**src/rtl/fpga_io_pkg.sv**
```systemverilog
// rtl/fpga_io_pkg.sv - shared constants and helpers for the board input conditioner
//
// Purpose: board-level input counts and the debounce counter width helper used by
//          debounce_cell and fpga_input_conditioner.
package fpga_io_pkg;

   localparam int NUM_SW                  = 16;
   localparam int NUM_BTN                 = 4;
   localparam int GROUP_W                 = 4;          // LEDs per button group
   localparam int DEBOUNCE_CYCLES_DEFAULT = 1_000_000;  // 10 ms at 100 MHz

   // Counter must hold values 0 .. n-1; never narrower than one bit.
   function automatic int cnt_width(input int n);
      return (n < 2) ? 1 : $clog2(n);
   endfunction

endpackage

```
**src/rtl/debounce_cell.sv**
```systemverilog
// rtl/debounce_cell.sv - 2-FF synchronizer, stability counter and rising-edge pulse for one input
//
// Purpose: conditions one asynchronous input into a clean level plus a one-cycle
//          pulse on each clean 0->1 transition.
// Ports:
//   clk        in   system clock
//   rst        in   synchronous active-high reset
//   din_raw    in   asynchronous raw input
//   dout_clean out  debounced level (registered)
//   rise_pulse out  one-cycle pulse following a clean 0->1 change (registered)
module debounce_cell
   import fpga_io_pkg::*;
#(
   parameter int DEBOUNCE_CYCLES = DEBOUNCE_CYCLES_DEFAULT
) (
   input  logic clk,
   input  logic rst,
   input  logic din_raw,
   output logic dout_clean,
   output logic rise_pulse
);

   localparam int            CW      = cnt_width(DEBOUNCE_CYCLES);
   localparam logic [CW-1:0] CNT_MAX = CW'(DEBOUNCE_CYCLES - 1);

   logic          s1_q, s2_q;
   logic          clean_q, clean_d;
   logic          rise_q;
   logic [CW-1:0] cnt_q, cnt_d;

   // Any edge where the synchronized input agrees with the clean level restarts
   // the count, so a glitch shorter than DEBOUNCE_CYCLES leaves no trace.
   always_comb begin
      cnt_d   = '0;
      clean_d = clean_q;
      if (s2_q != clean_q) begin
         if (cnt_q == CNT_MAX) begin
            clean_d = s2_q;
         end else begin
            cnt_d = cnt_q + 1'b1;
         end
      end
   end

   always_ff @(posedge clk) begin
      if (rst) begin
         s1_q    <= 1'b0;
         s2_q    <= 1'b0;
         cnt_q   <= '0;
         clean_q <= 1'b0;
         rise_q  <= 1'b0;
      end else begin
         s1_q    <= din_raw;
         s2_q    <= s1_q;
         cnt_q   <= cnt_d;
         clean_q <= clean_d;
         // Pulse is registered alongside the clean level it reports.
         rise_q  <= clean_d & ~clean_q;
      end
   end

   assign dout_clean = clean_q;
   assign rise_pulse = rise_q;

endmodule

```
**src/rtl/fpga_input_conditioner.sv**
```systemverilog
// rtl/fpga_input_conditioner.sv - debounced switches/buttons with press pulses and toggle mask
//
// Purpose: conditions raw slide switches and push buttons for the LED block and
//          produces the per-group off mask (momentary or toggle-latched).
// Ports:
//   clk         in   system clock
//   rst         in   synchronous active-high reset
//   sw_raw      in   asynchronous switch inputs [NUM_SW]
//   btn_raw     in   asynchronous button inputs [NUM_BTN]
//   mode_toggle in   0 = mask follows btn_clean, 1 = mask from toggle register (quasi-static)
//   sw_clean    out  debounced switch levels
//   btn_clean   out  debounced button levels
//   btn_press   out  one-cycle pulse per debounced button press
//   btn_mask    out  group-off mask for the LED block
module fpga_input_conditioner #(
   parameter int NUM_SW          = fpga_io_pkg::NUM_SW,
   parameter int NUM_BTN         = fpga_io_pkg::NUM_BTN,
   parameter int DEBOUNCE_CYCLES = fpga_io_pkg::DEBOUNCE_CYCLES_DEFAULT
) (
   input  logic               clk,
   input  logic               rst,
   input  logic [NUM_SW-1:0]  sw_raw,
   input  logic [NUM_BTN-1:0] btn_raw,
   input  logic               mode_toggle,
   output logic [NUM_SW-1:0]  sw_clean,
   output logic [NUM_BTN-1:0] btn_clean,
   output logic [NUM_BTN-1:0] btn_press,
   output logic [NUM_BTN-1:0] btn_mask
);

   logic [NUM_SW-1:0]  sw_rise_unused;
   logic [NUM_BTN-1:0] tgl_q, tgl_d;

   for (genvar i = 0; i < NUM_SW; i++) begin : g_sw
      debounce_cell #(.DEBOUNCE_CYCLES(DEBOUNCE_CYCLES)) u_cell (
         .clk        (clk),
         .rst        (rst),
         .din_raw    (sw_raw[i]),
         .dout_clean (sw_clean[i]),
         .rise_pulse (sw_rise_unused[i])
      );
   end

   for (genvar i = 0; i < NUM_BTN; i++) begin : g_btn
      debounce_cell #(.DEBOUNCE_CYCLES(DEBOUNCE_CYCLES)) u_cell (
         .clk        (clk),
         .rst        (rst),
         .din_raw    (btn_raw[i]),
         .dout_clean (btn_clean[i]),
         .rise_pulse (btn_press[i])
      );
   end

   // Toggle state advances regardless of mode so switching modes keeps it.
   assign tgl_d = tgl_q ^ btn_press;

   always_ff @(posedge clk) begin
      if (rst) begin
         tgl_q <= '0;
      end else begin
         tgl_q <= tgl_d;
      end
   end

   assign btn_mask = mode_toggle ? tgl_q : btn_clean;

endmodule

```
**config.mk**
```make
export PLATFORM = ihp-sg13g2
export DESIGN_NAME = fpga_input_conditioner
export DESIGN_NICKNAME = d
export VERILOG_FILES = /design/src/rtl/fpga_io_pkg.sv /design/src/rtl/debounce_cell.sv /design/src/rtl/fpga_input_conditioner.sv
export SDC_FILE = /design/constraint.sdc
export NUM_CORES = 1
export LEC_CHECK = 0
export BUFFER_PORTS_ARGS = -buffer_cell sg13g2_buf_2
export CORE_MARGIN = 20
export CORE_UTILIZATION = 51
export DETAILED_ROUTE_END_ITERATION = 10
export PLACE_DENSITY_LB_ADDON = 0.2
export SLEW_MARGIN = 5
export SYNTH_ARGS = -nofsm -noshare
export SYNTH_HDL_FRONTEND = slang
export SYNTH_HIERARCHICAL = 1
export SYNTH_SLANG_ARGS = --single-unit
```
**constraint.sdc**
```tcl
create_clock -name clk -period 1.4 [get_ports clk]
set_input_delay 0.07 -clock clk [delete_from_list [all_inputs] [get_ports clk]]
set_output_delay 0.07 -clock clk [all_outputs]
set_load 0.02 [all_outputs]
```
==> flow_summary.yaml, run 1 <==
critical_path:
  crit_arrival_ns: 1.45
  reg2reg_to: "g_sw[9].u_cell/cnt_q[18]"
  cp-startpoint: "g_sw[9].u_cell/cnt_q[1]"
  rr_worst_depth: 4
  path_class: "flop to flop"
  end_kind: "flop"
  worst_setup_path_start_kind: "flop"
  reg2reg_from: "g_sw[9].u_cell/cnt_q[1]"
  rrSetupSlack_ns: 0.10
  crit_fanout: 5
  critPathRequiredTime_ns: 1.56
  crit_end: "g_sw[9].u_cell/cnt_q[18]"
outcome:
  status: "complete, but fails checks"
  violations: "fanout limit"
global_routing:
  grt_pass1_vias: 17600
  grt_usage_pct: 7.21
  grt_max_degree: 17
  grt_pass1_wl_um: 103000
  antenna_found_initial: 0
  gr-total-overflow: 0
clocking:
  cts-root-buf: "buf_16"
  htree_levels: 4
  cts_sinks: 468
  cts.path.max_buffers: 3
  clk_pin_slew_worst_paths_ns: 0.02
  cts_buffers: 76
  clk_latency_ns: 0.32
  cts_tree: "done"
job:
  cap_violations: 0
synth:
  postSynthCellCount: 2429
  syn_area_per_cell_um2: 17.9
  syn_area_um2: 43500
  yosys_warnings: 23
route:
  drt-initial-drc-count: 800
  post_drt_wl_per_cell_um: 19.7
  vias: 17400
  totalWireLength_um: 60900
  via_per_inst: 5.65
  firstDrtPassIters: 5
  dr_wl_metal3_um: 24300
  ant_nets: 0
  top_layer: "Metal4"
  drt-metal2-wl_um: 35400
  wl_metal4_um: 1190
  drc_errors: 0
timing:
  setup_viol: 0
  hold_viol_final: 0
  drv_fanout: 1
  final.period_utilization_pct: 92.6
  fmax_ghz: 0.772
  final.setup.tns_ns: 0
  fin_hold_ws_ns: 0.155
  rsz0062_at_grt: "no"
  period_needed_ns: 1.30
  fin_skew_ns: 0.00673
  tightestPinTransition_ns: 0.301
  max_slew_margin_pct: 88.0
  slew_viol_final: 0
die:
  io_pins: 51
  start_util_pct: 51.9
  die_height_um: 332
  rows: 76
  taps: 0
  die-area_um2: 110000
  coreArea_um2: 83800
  die_x_um: 332
placed_design:
  dp_hpwl_um: 44300
  gp_congestion: 0.490
  portBuffers: 50
power_and_ir_drop:
  power_leakage_nw: 2280
  p_per_area_nw_per_um2: 604
  ir_drop_uv: 20600
layout:
  diodes: 0
  area_delta_synth_final_pct: 18.0
  drive_gt1_share_pct: 5.86
  nets: 3107
worst_hold_path:
  hold_path_class: "primary input to flop"
-- power by group --
| group | internal, W | switching, W |
|---|---|---|
| clock | 0.00840 | 0.00399 |
| combinational | 0.000129 | 0.000258 |
| sequential | 0.0182 | 0.0000287 |
-- routing by layer --
metal | GRT usage, % | vias up
Metal5 | 0 | -
Metal4 | 0.00383 | 0
Metal3 | 10.4 | 269
Metal2 | 19.3 | 7556
Metal1 | - | 9610
-- worst min path at each step --
stage,startpoint,endpoint,depth (start not counted),slack [ns]
5_1_grt,rst,g_sw[11].u_cell/s1_q,3,0.13
2_1_floorplan,rst,g_btn[0].u_cell/s1_q,1,0.12
6_report,rst,g_sw[11].u_cell/s1_q,3,0.16
3_3_place_gp,sw_raw[8],g_sw[8].u_cell/s1_q,2,0.22
3_5_place_dp,sw_raw[14],g_sw[14].u_cell/s1_q,2,0.22
4_1_cts,rst,g_sw[11].u_cell/s1_q,3,0.11
-- per-stage QoR --
stage	util, %	total power [W]	setup WS, ns	std cells	instance area, um^2
floorplan	-	0.0186	0.244	2876	46800
global placement	56.4	0.0187	0.156	2979	47300
detailed placement	56.4	0.0187	0.0771	2979	47300
CTS	61.2	0.0312	0.0620	3081	51300
global route	61.2	0.0318	0.00526	3088	51300
finish	61.2	0.0310	0.104	3088	51300
-- repair_timing --
item | in CTS | in global routing
setup endpoints to repair | 0 | 9
hold endpoints to repair | 20 | 0
setup buffers | 0 | 7
hold buffers | 20 | 0
resized for setup | 0 | 1
-- state kept, by name (all words and copies together), names as in the netlist --
register	flops
g_btn.u_cell/cnt_q	80
g_btn.u_cell/dout_clean	4
g_btn.u_cell/rise_pulse	4
g_btn.u_cell/s1_q	4
g_btn.u_cell/s2_q	4
g_sw.u_cell/cnt_q	320
g_sw.u_cell/dout_clean	16
g_sw.u_cell/s1_q	16
g_sw.u_cell/s2_q	16
tgl_q	4
-- layout by cell type (no fill, tap or decap), drive strengths merged --
cell type      n
and2          20
and3          64
and4          24
buf          311
dfrbpq       468
dlygate4sd3   20
inv          159
mux2          64
nand2         60
nand2b        22
nand3         80
nand4        100
nor2         224
nor2b         60
nor3         382
nor4         198
or2           20
tiehi        468
xnor2        264
xor2          80
-- area by class of cell --
cell class / instances / area (um^2)
fill: 4226 / 32500
sequential: 468 / 22900
multi-input combinational: 1662 / 18400
clock buffer: 81 / 3670
tie: 468 / 3400
timing repair buffer: 250 / 2120
inverter: 158 / 860
clock inverter: 1 / 10.9
-- critical path, cell delays in order, from the launching register on --
cell      delay (ns)
dfrbpq_1        0.23
nand4_1         0.26
nor4_2          0.28
mux2_1          0.22
nor4_1          0.14
Note: power is estimated with default switching activity, not from simulation.
==> run 2: changes to the inputs <==
==> constraint.sdc (replaced) <==
create_clock -name clk -period 1.4 [get_ports clk]
set_input_delay 0.14 -clock clk [delete_from_list [all_inputs] [get_ports clk]]
set_output_delay 0.14 -clock clk [all_outputs]
set_load 0.02 [all_outputs]
==> flow_summary.yaml, run 2 (same netlist as run 1, synthesis figures left out) <==
die:
  die-area_um2: 110000
  io_pins: 51
  start_util_pct: 51.9
  die_x_um: 332
  die_height_um: 332
  rows: 76
  taps: 0
  coreArea_um2: 83800
route:
  drc_errors: 0
  vias: 17400
  via_per_inst: 5.66
  drt-initial-drc-count: 727
  totalWireLength_um: 60600
  firstDrtPassIters: 4
  ant_nets: 0
  post_drt_wl_per_cell_um: 19.7
placed_design:
  dp_hpwl_um: 44300
  gp_congestion: 0.490
  portBuffers: 50
critical_path:
  end_kind: "flop"
  path_class: "flop to flop"
  crit_arrival_ns: 1.46
  critPathRequiredTime_ns: 1.56
  worst_setup_path_start_kind: "flop"
  crit_fanout: 6
  rrSetupSlack_ns: 0.10
clocking:
  cts.path.max_buffers: 3
  clk_pin_slew_worst_paths_ns: 0.02
  cts_buffers: 76
  htree_levels: 4
  cts_tree: "done"
  cts-root-buf: "buf_16"
  cts_sinks: 468
  clk_latency_ns: 0.31
layout:
  reg_top3: "g_sw.u_cell/cnt_q (320), g_btn.u_cell/cnt_q (80)"
  final_common_cell: "tiehi"
  fillers: 4222
  drive_gt1_share_pct: 6.07
  layout_common_cells: "468 x tiehi, 466 x dfrbpq_1, 382 x nor3_1, 264 x xnor2_1, 224 x nor2_1"
  largest_reg_flops: 320
  nets: 3100
  diodes: 0
  area_delta_synth_final_pct: 17.9
  top_register: "g_sw.u_cell/cnt_q"
global_routing:
  grt_pass1_wl_um: 103000
  grt_max_degree: 17
  gr-total-overflow: 0
  grt_usage_pct: 7.14
  antenna_found_initial: 0
  grt_pass1_vias: 17600
timing:
  fin_hold_ws_ns: 0.160
  fin_skew_ns: 0.00552
  slew_viol_final: 0
  final.setup.tns_ns: 0
  final.period_utilization_pct: 92.8
  hold_viol_final: 0
  fmax_ghz: 0.770
  rsz0062_at_grt: "no"
  max_slew_margin_pct: 86.7
  tightestPinTransition_ns: 0.335
  period_needed_ns: 1.30
  setup_viol: 0
  drv_fanout: 1
job:
  cap_violations: 0
outcome:
  status: "complete, but fails checks"
  violations: "fanout limit"
power_and_ir_drop:
  power_leakage_nw: 2280
  p_per_area_nw_per_um2: 604
  ir_drop_uv: 11000
worst_hold_path:
  hold_path_class: "primary input to flop"
run 2: metal layers:
layer	share of wire [%]	vias up	wire [um]	GRT usage (%)
Metal1	-	9613	-	-
Metal2	58	7579	35400	18.8
Metal3	40	231	24200	10.5
Metal4	1.6	2	986	0.0383
Metal5	0.030	-	18	0
run 2: worst max-delay path, cell delays in order (launching register included):
cell and delay [ns]:
dfrbpq_1 0.23, nand4_1 0.20, nor4_2 0.34, mux2_1 0.24, nor4_1 0.13
run 2: path summary, 6_finish.rpt:
check                             from                         to  cells after the start
max          g_btn[1].u_cell/cnt_q[11]  g_btn[1].u_cell/cnt_q[18]                      4
min                                rst        g_sw[0].u_cell/s1_q                      4
max reg2reg  g_btn[1].u_cell/cnt_q[11]  g_btn[1].u_cell/cnt_q[18]                      4
min reg2reg       g_sw[14].u_cell/s1_q       g_sw[14].u_cell/s2_q                      1
run 2: report_power, final:
part	internal, W	switching, W
registers	0.0182	0.0000287
clock network	0.00840	0.00398
logic	0.000130	0.000257
total	0.0267	0.00427
run 2: area by class of cell:
cell class	instances	area, um^2	area share [%]
sequential	468	22900	44.7
multi-input combinational	1662	18400	35.8
clock buffer	81	3670	7.16
tie	468	3400	6.62
timing repair buffer	243	2090	4.07
inverter	158	860	1.68
clock inverter	1	10.9	0.0212
run 2: per-stage QoR:
stage / cell area (um^2) / util [%] / setup slack (ns) / instances / power (W)
2_1_floorplan: 46800 / - / 0.244 / 2876 / 0.0186
3_3_place_gp: 47300 / 56.4 / 0.132 / 2977 / 0.0187
3_5_place_dp: 47300 / 56.4 / 0.0926 / 2977 / 0.0187
4_1_cts: 51300 / 61.2 / 0.0803 / 3079 / 0.0312
5_1_grt: 51300 / 61.2 / 0.000658 / 3081 / 0.0318
6_report: 51300 / 61.2 / 0.101 / 3081 / 0.0310
run 2: timing repair:
action	in CTS	in global routing
endpoints found under the hold margin	20	0
resized for setup	0	2
setup buffers	0	2
setup endpoints to repair	0	6
hold buffers	20	0
==> run 3: changes to the inputs <==
--- a/config.mk
+++ b/config.mk
@@ -6,8 +6,10 @@
 export NUM_CORES = 1
 export LEC_CHECK = 0
 export BUFFER_PORTS_ARGS = -buffer_cell sg13g2_buf_2
+export CORE_ASPECT_RATIO = 0.5
 export CORE_MARGIN = 20
 export CORE_UTILIZATION = 51
+export CTS_CLUSTER_SIZE = 8
 export DETAILED_ROUTE_END_ITERATION = 10
 export PLACE_DENSITY_LB_ADDON = 0.2
 export SLEW_MARGIN = 5
==> flow_summary.yaml, run 3 (same netlist as run 1, synthesis figures left out) <==
layout:
  diodes: 0
  layout_common_cells: "468 x dfrbpq_1, 468 x tiehi, 382 x nor3_1, 264 x xnor2_1, 224 x nor2_1"
  top_register: "g_sw.u_cell/cnt_q"
  area_delta_synth_final_pct: 18.0
  fin_util_pct: 62.1
  reg_top3: "g_sw.u_cell/cnt_q (320), g_btn.u_cell/cnt_q (80)"
  largest_reg_flops: 320
  nets: 3098
  drive_gt1_share_pct: 6.37
critical_path:
  crit_fanout: 6
  cpMaxStageDelayCell: "nor4_2"
  worst_setup_path_start_kind: "flop"
  crit_path_max_incr_delay_ns: 0.32
  critPathRequiredTime_ns: 1.56
  path_class: "flop to flop"
  crit_arrival_ns: 1.44
  end_kind: "flop"
  worstPathCellList: "nand4_1 -> nor4_2 -> mux2_1 -> nor4_1"
timing:
  fmax_ghz: 0.780
  period_needed_ns: 1.28
  slew_viol_final: 0
  tightestPinTransition_ns: 0.309
  hold_viol_final: 0
  setup_viol: 0
  final.setup.tns_ns: 0
  max_slew_margin_pct: 87.7
  final.period_utilization_pct: 91.6
  drv_fanout: 1
  rsz0062_at_grt: "no"
  fin_skew_ns: 0.0103
global_routing:
  grt_max_degree: 17
  grt_pass1_wl_um: 100000
  grt_usage_pct: 6.86
  antenna_found_initial: 0
  grt_pass1_vias: 17500
  gr-total-overflow: 0
die:
  start_util_pct: 52.6
  coreArea_um2: 82700
  taps: 0
  io_pins: 51
  die_height_um: 247
  die-area_um2: 112000
  die_x_um: 453
  rows: 53
clocking:
  cts-root-buf: "buf_16"
  clk_pin_slew_worst_paths_ns: 0.02
  cts_buffers: 76
  clk_latency_ns: 0.32
  cts_tree: "done"
  cts_sinks: 468
  cts.path.max_buffers: 3
  cts_setup_buffers: 0
  htree_levels: 4
outcome:
  violations: "fanout limit"
  status: "complete, but fails checks"
route:
  totalWireLength_um: 59000
  drt-initial-drc-count: 831
  post_drt_wl_per_cell_um: 19.2
  ant_nets: 0
  vias: 17100
  firstDrtPassIters: 4
  drc_errors: 0
  drt-metal2-wl_um: 33200
  dr_wl_metal3_um: 25200
  via_per_inst: 5.56
  wl_metal4_um: 638
placed_design:
  dp_hpwl_um: 42300
  portBuffers: 50
  gp_congestion: 0.462
power_and_ir_drop:
  power_leakage_nw: 2210
  ir_drop_uv: 59600
  p_per_area_nw_per_um2: 604
worst_hold_path:
  hold_path_class: "primary input to flop"
job:
  cap_violations: 0
## run 3: cell types whose count changed in the layout (fill, tap and decap cells not counted), sizes merged
cell  previous run  this run
buf            304       302
## run 3: path summary, 6_finish.rpt
path / slack [ns] / startpoint / end / cells past startpoint
setup / recovery: 0.12 / g_sw[10].u_cell/cnt_q[0] / g_sw[10].u_cell/cnt_q[17] / 4
hold / removal: 0.18 / rst / g_sw[11].u_cell/dout_clean / 4
hold reg to reg: 0.26 / g_sw[0].u_cell/s1_q / g_sw[0].u_cell/s2_q / 1
setup reg to reg: 0.12 / g_sw[10].u_cell/cnt_q[0] / g_sw[10].u_cell/cnt_q[17] / 4
## run 3: layout make-up
| type | count | area (um^2) |
|---|---|---|
| clock buffers | 81 | 3670 |
| clock inverters | 1 | 10.9 |
| fillers | 4087 | 31300 |
| inverters | 158 | 860 |
| multi-input cells | 1662 | 18400 |
| flip-flops and latches | 468 | 22900 |
| tie cells | 468 | 3400 |
| repair buffers | 241 | 2100 |
## run 3: layer usage
layer | track usage (%) | vias to the layer above | share of wire (%)
Metal5 | 0 | - | 0
Metal4 | 0 | 0 | 1.1
Metal3 | 11.2 | 171 | 43
Metal2 | 16.8 | 7354 | 56
Metal1 | - | 9595 | -
## run 3: per-stage QoR
| stage | std cells | hold WS (ns) | setup slack, ns | cell area (um^2) | total power (W) |
|---|---|---|---|---|---|
| floorplan | 2876 | 0.193 | 0.244 | 46800 | 0.0186 |
| global placement | 2977 | 0.248 | 0.161 | 47300 | 0.0187 |
| detailed placement | 2977 | 0.249 | 0.0863 | 47300 | 0.0187 |
| CTS | 3079 | 0.113 | 0.0696 | 51300 | 0.0313 |
| global route | 3079 | 0.121 | 0.0134 | 51400 | 0.0318 |
| finish | 3079 | 0.177 | 0.117 | 51400 | 0.0310 |
## run 3: worst max-delay path: cells and delay by family (launching register included)
family,cells,cell delay [ns]
and+or+nand+nor,3,0.67
DFF,1,0.24
muxes,1,0.22
## run 3: timing repair
action / CTS / global route
hold buffers: 20 / 0
endpoints found under the setup margin: 0 / 6
endpoints found under the hold margin: 20 / 0
resized for setup: 0 / 3
## run 3: report_power, final
group / total [W] / switching, W / internal, W
sequential: 0.0182 / 0.0000283 / 0.0182
combinational: 0.000386 / 0.000255 / 0.000131
clock: 0.0124 / 0.00403 / 0.00840
total: 0.0310 / 0.00431 / 0.0267
